[config.mk]
export PLATFORM = asap7
export DESIGN_NAME = cpu_clk_ctrl
export DESIGN_NICKNAME = d
export VERILOG_FILES = /design/src/rtl/cpu_clk_ctrl.sv
export SDC_FILE = /design/constraint.sdc
export NUM_CORES = 1
export LEC_CHECK = 0
export BUFFER_PORTS_ARGS = -buffer_cell BUFx2_ASAP7_75t_R
export CAP_MARGIN = 20
export CORE_ASPECT_RATIO = 0.75
export CORE_MARGIN = 1
export CORE_UTILIZATION = 45
export CORNER = BC
export CTS_BUF_LIST = BUFx16f_ASAP7_75t_R
export DETAILED_ROUTE_END_ITERATION = 6
export MAX_ROUTING_LAYER = M5
export PLACE_DENSITY = 0.63
export RECOVER_POWER = 50
export SLEW_MARGIN = 20
export SYNTH_ARGS = -nofsm -noshare
export SYNTH_HDL_FRONTEND = slang
export SYNTH_SLANG_ARGS = --single-unit
[constraint.sdc]
# times in ps, capacitances in fF
create_clock -name clk -period 740 [get_ports clk]
set_input_delay 0 -clock clk [delete_from_list [all_inputs] [get_ports clk]]
set_output_delay 0 -clock clk [all_outputs]
set_load 2 [all_outputs]
[src/rtl/cpu_clk_ctrl.sv]
// Clock-enable sequencer for the board CPU: halt, free-run, single-step and
// N-pulse burst modes, all producing a one-cycle cpu_en in the clk domain.
//
// state   | meaning
// S_HALT  | idle, no pulses; waits for a mode or a step edge
// S_RUN   | free-run, one pulse every div+1 cycles
// S_STEP  | single cycle with cpu_en=1, then back to halt
// S_BURST | pulses every div+1 cycles until remaining reaches zero
module cpu_clk_ctrl #(
  parameter int DIV_W   = 32,
  parameter int BURST_W = 8
) (
  input  logic               clk,
  input  logic               rst,
  input  logic [1:0]         mode,
  input  logic [DIV_W-1:0]   div,
  input  logic               step_btn,
  input  logic [BURST_W-1:0] burst_len,
  input  logic               cnt_clr,
  output logic               cpu_en,
  output logic               busy,
  output logic [1:0]         state,
  output logic [31:0]        cycle_cnt
);

  typedef enum logic [1:0] {
    S_HALT  = 2'b00,
    S_RUN   = 2'b01,
    S_STEP  = 2'b10,
    S_BURST = 2'b11
  } state_t;

  state_t             state_q, state_d;
  logic [DIV_W-1:0]   div_cnt, div_cnt_d;
  logic [BURST_W-1:0] remaining, remaining_d;
  logic               btn_q;
  logic [31:0]        cycle_cnt_q;
  logic               step_fire;
  logic               tick;

  assign step_fire = step_btn & ~btn_q;
  // >= so that lowering div mid-count fires immediately instead of wrapping
  assign tick      = (div_cnt >= div);

  always_ff @(posedge clk or negedge rst) begin
    if (!rst) begin
      state_q     <= S_HALT;
      div_cnt     <= '0;
      remaining   <= '0;
      btn_q       <= 1'b0;
      cycle_cnt_q <= '0;
    end else begin
      state_q   <= state_d;
      div_cnt   <= div_cnt_d;
      remaining <= remaining_d;
      btn_q     <= step_btn;
      if (cnt_clr) begin
        cycle_cnt_q <= '0;
      end else if (cpu_en) begin
        cycle_cnt_q <= cycle_cnt_q + 32'd1;
      end
    end
  end

  always_comb begin
    state_d     = state_q;
    remaining_d = remaining;
    cpu_en      = 1'b0;
    case (state_q)
      S_HALT: begin
        if (mode == 2'b01) begin
          state_d = S_RUN;
        end else if (mode == 2'b10 && step_fire) begin
          state_d = S_STEP;
        end else if (mode == 2'b11 && step_fire && burst_len != '0) begin
          state_d     = S_BURST;
          remaining_d = burst_len;
        end
      end
      S_RUN: begin
        cpu_en = tick;
        if (mode != 2'b01) state_d = S_HALT;
      end
      S_STEP: begin
        cpu_en  = 1'b1;
        state_d = S_HALT;
      end
      S_BURST: begin
        // halt mode aborts and swallows any pulse due this cycle
        if (mode == 2'b00) begin
          state_d     = S_HALT;
          remaining_d = '0;
        end else begin
          cpu_en = tick && (remaining != '0);
          if (cpu_en) remaining_d = remaining - 1'b1;
          if (remaining == '0 || (cpu_en && remaining == 1)) state_d = S_HALT;
        end
      end
      default: state_d = S_HALT;
    endcase
  end

  // counter restarts from zero on every state entry
  always_comb begin
    div_cnt_d = '0;
    if ((state_q == S_RUN || state_q == S_BURST) && state_d == state_q) begin
      div_cnt_d = tick ? '0 : div_cnt + 1'b1;
    end
  end

  assign busy      = (state_q == S_STEP) || (state_q == S_BURST);
  assign state     = state_q;
  assign cycle_cnt = cycle_cnt_q;

endmodule

==> Word level (Yosys, flattened, before mapping) <==
Cells that the tools add are included.
{ "word_totals": {"word_cells": 60, "out_inout_bits": 36, "regBits": 75} }
{ "op_classes": {"add_sub_neg": 3, "n_reduce_logical": 17, "eq_ne": 13, "n_mux": 19, "order_cmp": 1, "n_bitwise": 2} }
{ "op_table": {"columns": ["op", "count"], "rows": [
  ["2-to-1 mux 32 bit", 4],
  ["adder 32 x 1 -> 32 bit, second input constant", 2],
  ["2-to-1 mux 8 bit", 5],
  ["greater-or-equal comparator 32 bit", 1],
  ["case mux 8 bit (2 select lines)", 1],
  ["nonzero test 8 bit", 2],
  ["2-to-1 mux 2 bit", 6],
  ["== test 2 bit, second input constant", 4],
  ["== test 8 x 1 -> 1 bit, second input constant", 1],
  ["zero test 8 bit", 1],
  ["case mux 2 bit (4 select lines)", 1],
  ["subtractor 8 x 1 -> 8 bit, second input constant", 1],
  ["logical AND 1 bit", 6],
  ["!= test 2 bit, second input constant", 3],
  ["AND reduction 5 bit", 1],
  ["== test 2 x 1 -> 1 bit, second input constant", 2],
  ["zero test 2 bit", 2],
  ["nonzero test 2 bit", 2],
  ["logical OR 1 bit", 3],
  ["!= test 3 bit, second input constant", 1],
  ["case mux 1 bit (3 select lines)", 1],
  ["== test 2 bit", 1],
  ["!= test 2 x 1 -> 1 bit, second input constant", 1],
  ["bitwise AND 1 bit", 1],
  ["other kinds (2)", 2]
]} }

==> Longest topological paths before layout <==
{ "logic_depth": {"ltp_word": 11, "mapped_depth": 11, "mapped_depth_nobuf": 9} }

==> Worst setup path before layout <==
Ideal clock, no wire load.
{ "synth_timing": {"path_kind": "register to register", "startpoint": "register div_cnt[0]", "endpoint": "register div_cnt[30]", "path_stages_with_launch": 9, "slack_ps": 392.8, "period_less_slack_ps": 347.2, "arrival_time_ps": 332.7, "path_cell_list": "DFFASRHQNx1 -> OR5x1 -> OR5x1 -> OR5x1 -> OR4x1 -> OR5x1 -> OR2x2 -> XOR2x2 -> AND2x4"} }
{ "synth_via": {"elab_chain_cells": 10, "elab_cells_between_ends": 12} }
{ "synth_rtl": {"columns": ["item", "line", "rtl"], "rows": [
  ["start: declaration", "34", "logic [DIV_W-1:0] div_cnt, div_cnt_d;"],
  ["start signal: assignment", "54", "div_cnt <= div_cnt_d;"],
  ["greater-or-equal comparator 32 bit", "43", "assign tick = (div_cnt >= div);"],
  ["logical AND 1 bit", "94", "cpu_en = tick && (remaining != '0);"],
  ["logical AND 1 bit", "96", "if (remaining == '0 || (cpu_en && remaining == 1)) state_d = S_HALT;"],
  ["logical OR 1 bit", "96", null],
  ["2-to-1 mux 2 bit", "96", null],
  ["2-to-1 mux 2 bit", "90", "if (mode == 2'b00) begin"],
  ["case mux 2 bit (4 select lines)", "69", "case (state_q)"],
  ["== test 2 bit", "106", "if ((state_q == S_RUN || state_q == S_BURST) && state_d == state_q) begin"],
  ["logical AND 1 bit", "106", null],
  ["2-to-1 mux 32 bit *", "106", null],
  ["net div_cnt_d[30]", "34", null]
]} }
Mark *: on every way through the listed nets, which the timed path passes. The rest lies on a longest branch.
A chain may end at the register's enable or synchronous reset.

==> Final worst setup path <==
{ "layout_timing": {"startpoint": "register div_cnt[21]", "endpoint": "register cycle_cnt_q[30], in the netlist cycle_cnt[30]"} }
{ "layout_via": {"elab_chain_cells": 5} }
{ "layout_rtl": {"columns": ["item", "line", "rtl"], "rows": [
  ["greater-or-equal comparator 32 bit *", "43", null],
  ["logical AND 1 bit", "94", null],
  ["2-to-1 mux 1 bit", "90", null],
  ["case mux 1 bit (3 select lines) *", "69", null],
  ["nonzero test 2 bit (no line) *", null, null],
  ["end signal: assignment", "60", "cycle_cnt_q <= cycle_cnt_q + 32'd1;"],
  ["end: declaration", "37", "logic [31:0] cycle_cnt_q;"]
]} }
Every way passes the cells marked *; elsewhere a longest branch is shown, timed or not.

==> run summary <==
Die ar.: 211 sq um
Async SR Flop Fraction: 1.00
outcome: completed
Req. time, crit path: 762 ps
Worst Setup Start Kind: flip-flop
CTS root buffer: BUFx16f
yosys synthesis warning count: 1
compound-cell area share of the yosys netlist: 0.208
Core Region: 152 sq um
mapped cell area: 70.6 sq um
post-CTS setup buffer count: 0
global-route wire length before repair: 2410 um
Worst-Skew Late Latency: 37 ps
final cell utilization of the core: 0.565
relative slew slack: 0.472
vias in the first global route: 5084
Crit Path Max Fanout: 44
DR DRC count: 0
synthesis-stage register bit count: 75
vias per cell: 7.15
sequential power share: 0.302
hpwl dp: 1080 um
M3 WL: 686 um
synthesized area per cell: 0.140 sq um
Die Ht: 12.8 um
fraction of layout cells with a size suffix above 1: 0.365
Leak: 44.1 nW
Clk pwr share: 0.539
gr usage total: 0.113
Area Overhead vs Synth: 21.7%
CTS clk-pin slew, worst paths: 9 ps
Routed wire per std cell: 1.91 um
hold_buf cts: 23
Place WS: 370 ps
worst-margin pin slew: 169 ps
Period Utilization, post-route: 0.511
Port Buffers: 81
Crit. End Element: flip-flop
post-cts sizing count: 0
Inserted Diodes: 0
sequential share of the synthesized area: 0.403
Num CTS Buffers: 9
library cells used by synthesis: 37
XOR/XNOR Fraction of Synth Area: 0.0500
most common library cell in the layout ignoring fill and taps: BUFx2
Max clock buf depth: 2
Sw Pwr: 0.000113 W
ranking of synthesized cells by area: DFFASRHQNx1, AND3x1, NAND2x1
H-tree depth: 3
post-synth top area cell: DFFASRHQNx1
antenna-violating nets left: 0
initial core utilization: 0.465
FMAX: 2.64 GHz
Worst Slack Setup Final: 362 ps
combinational power share: 0.159
Synth Instances: 503
Worst EP arrival: 400 ps
switching power share of the total: 0.321
Pre-antenna DRT Iters: 4
IO Pins: 82
Iteration-0 DRC Markers: 155
design internal power: 0.000239 W
worst vdd rail ir drop: 1560 uV
Adder-Cell Fraction of Synth Area: 0.00930
most frequent cells in the layout: BUFx2, DFFASRHQNx1, TIEHIx1
Final Slew Violations: 0
final wirelength: 1440 um
Hold WC Path Type: in2reg
number of max-cap violations: 0
Layout Nets: 720
setup TNS: 0 ps
Simple-Gate Fraction of Synth Area: 0.272
CTS tree: built
vias post-DR: 5415
setup violators final: 0
largest family of logic cells by synthesized area: simple AND/OR/NAND/NOR gates
clock sinks: 75
M4 routed WL: 112 um
M2 WL: 608 um
largest net degree at the start of global routing: 45
GRT overflow: 0
pwr dens: 4100 nW/um^2
Synth top area share: 0.403
Primary FF master, synth: DFFASRHQNx1
Die W: 16.5 um
# rows: 39
Final Skew: 3.14 ps
RSZ-0062 raised after global routing: no
Tmin final: 378 ps
Fin. Hold Viols: 0
critical path type: reg2reg
Final GP Congestion: 0.612
==> final timing paths <==
path                                                from                        end  slack [ps]  cells after the start
min in group asynchronous                            rst      div_cnt[13]$_DFF_PN0_          19                      5
worst min-delay path                        burst_len[4]   remaining[4]$_DFFE_PN0P_           5                      4
worst max-delay path               div_cnt[21]$_DFF_PN0_  cycle_cnt[30]$_DFFE_PN0P_         362                     10
worst max register to register     div_cnt[21]$_DFF_PN0_  cycle_cnt[30]$_DFFE_PN0P_         362                     10
max in group asynchronous                            rst   cycle_cnt[2]$_DFFE_PN0P_         685                      5
worst min register to register  remaining[3]$_DFFE_PN0P_   remaining[3]$_DFFE_PN0P_          46                      1
==> power by group through the flow <==
| stage | Clock (W) | Combinational [W] | Sequential (W) |
|---|---|---|---|
| CTS | 0.000192 | 0.0000571 | 0.000106 |
| finish | 0.000190 | 0.0000559 | 0.000106 |
| global route | 0.000197 | 0.0000592 | 0.000106 |
| detailed placement | 0 | 0.0000544 | 0.000108 |
| floorplan | 0 | 0.0000396 | 0.000107 |
| global placement | 0 | 0.0000523 | 0.000108 |
==> final cells by class <==
type / instances / area [sq um]
fillers: 803 / 66.0
multi-input cells: 350 / 38.1
flip-flops and latches: 75 / 28.4
repair buffers: 107 / 7.81
tie cells: 75 / 3.28
clock buffers: 9 / 2.89
inverters: 56 / 2.48
well taps: 78 / 2.27
clock inverters: 7 / 0.612
==> worst max-delay path: stages, from the launching register on <==
cell	delay (ps)
DFFASRHQNx1	59
AO22x1	28
OR4x1	31
OR5x1	33
OR5x1	32
OA211x2	29
AO21x1	19
BUFx3	37
INVx3	29
AND5x1	34
OA21x2	16
==> Yosys cell counts, drive strengths merged, types with 4 or more instances <==
master     count
AND2          21
AND3          43
AND4           5
AO21          20
AO221          7
AO31           5
AO32           5
AOI21          4
AOI22          5
BUF           21
DFFASRHQN     75
INV           56
MAJ            5
NAND2         31
NOR2          12
OA21          14
OA211         15
OA22           5
OA31           4
OAI21         18
OR2           30
OR3           28
OR4           19
OR5           15
XNOR2         16
XOR2           6
==> state kept, by name, indices dropped and copies added, names as in the netlist <==
| signal | count |
|---|---|
| state | 2 |
| btn_q | 1 |
| remaining | 8 |
| div_cnt | 32 |
| cycle_cnt | 32 |
==> cell families after synthesis <==
family / Yosys count
AOI/OAI and AO/OA: 115
xor gates and xnor gates: 22
adders and majority gates: 5
buffers and inverters: 77
DFF: 75
other: 1
and+or+nand+nor: 208
==> metal layers <==
| layer | global-route usage | part of all wire |
|---|---|---|
| M6 | - | 0 |
| M4 | 0.0286 | 0.078 |
| M5 | 0.0206 | 0.025 |
| M3 | 0.167 | 0.48 |
| M2 | 0.209 | 0.42 |
| M7 | - | 0 |
==> per-stage QoR <==
step	total power, W	std cells	instance area (sq um)	hold slack, ps
after floorplan	0.000146	577	73.8	-16.9
after global placement	0.000160	716	80.5	2.09
after detailed placement	0.000162	718	81.2	2.23
after CTS	0.000355	757	86.3	2.21
after global routing	0.000363	757	85.8	3.10
final	0.000352	757	85.8	5.21
No activity file was read; power rests on OpenSTA's default activity.
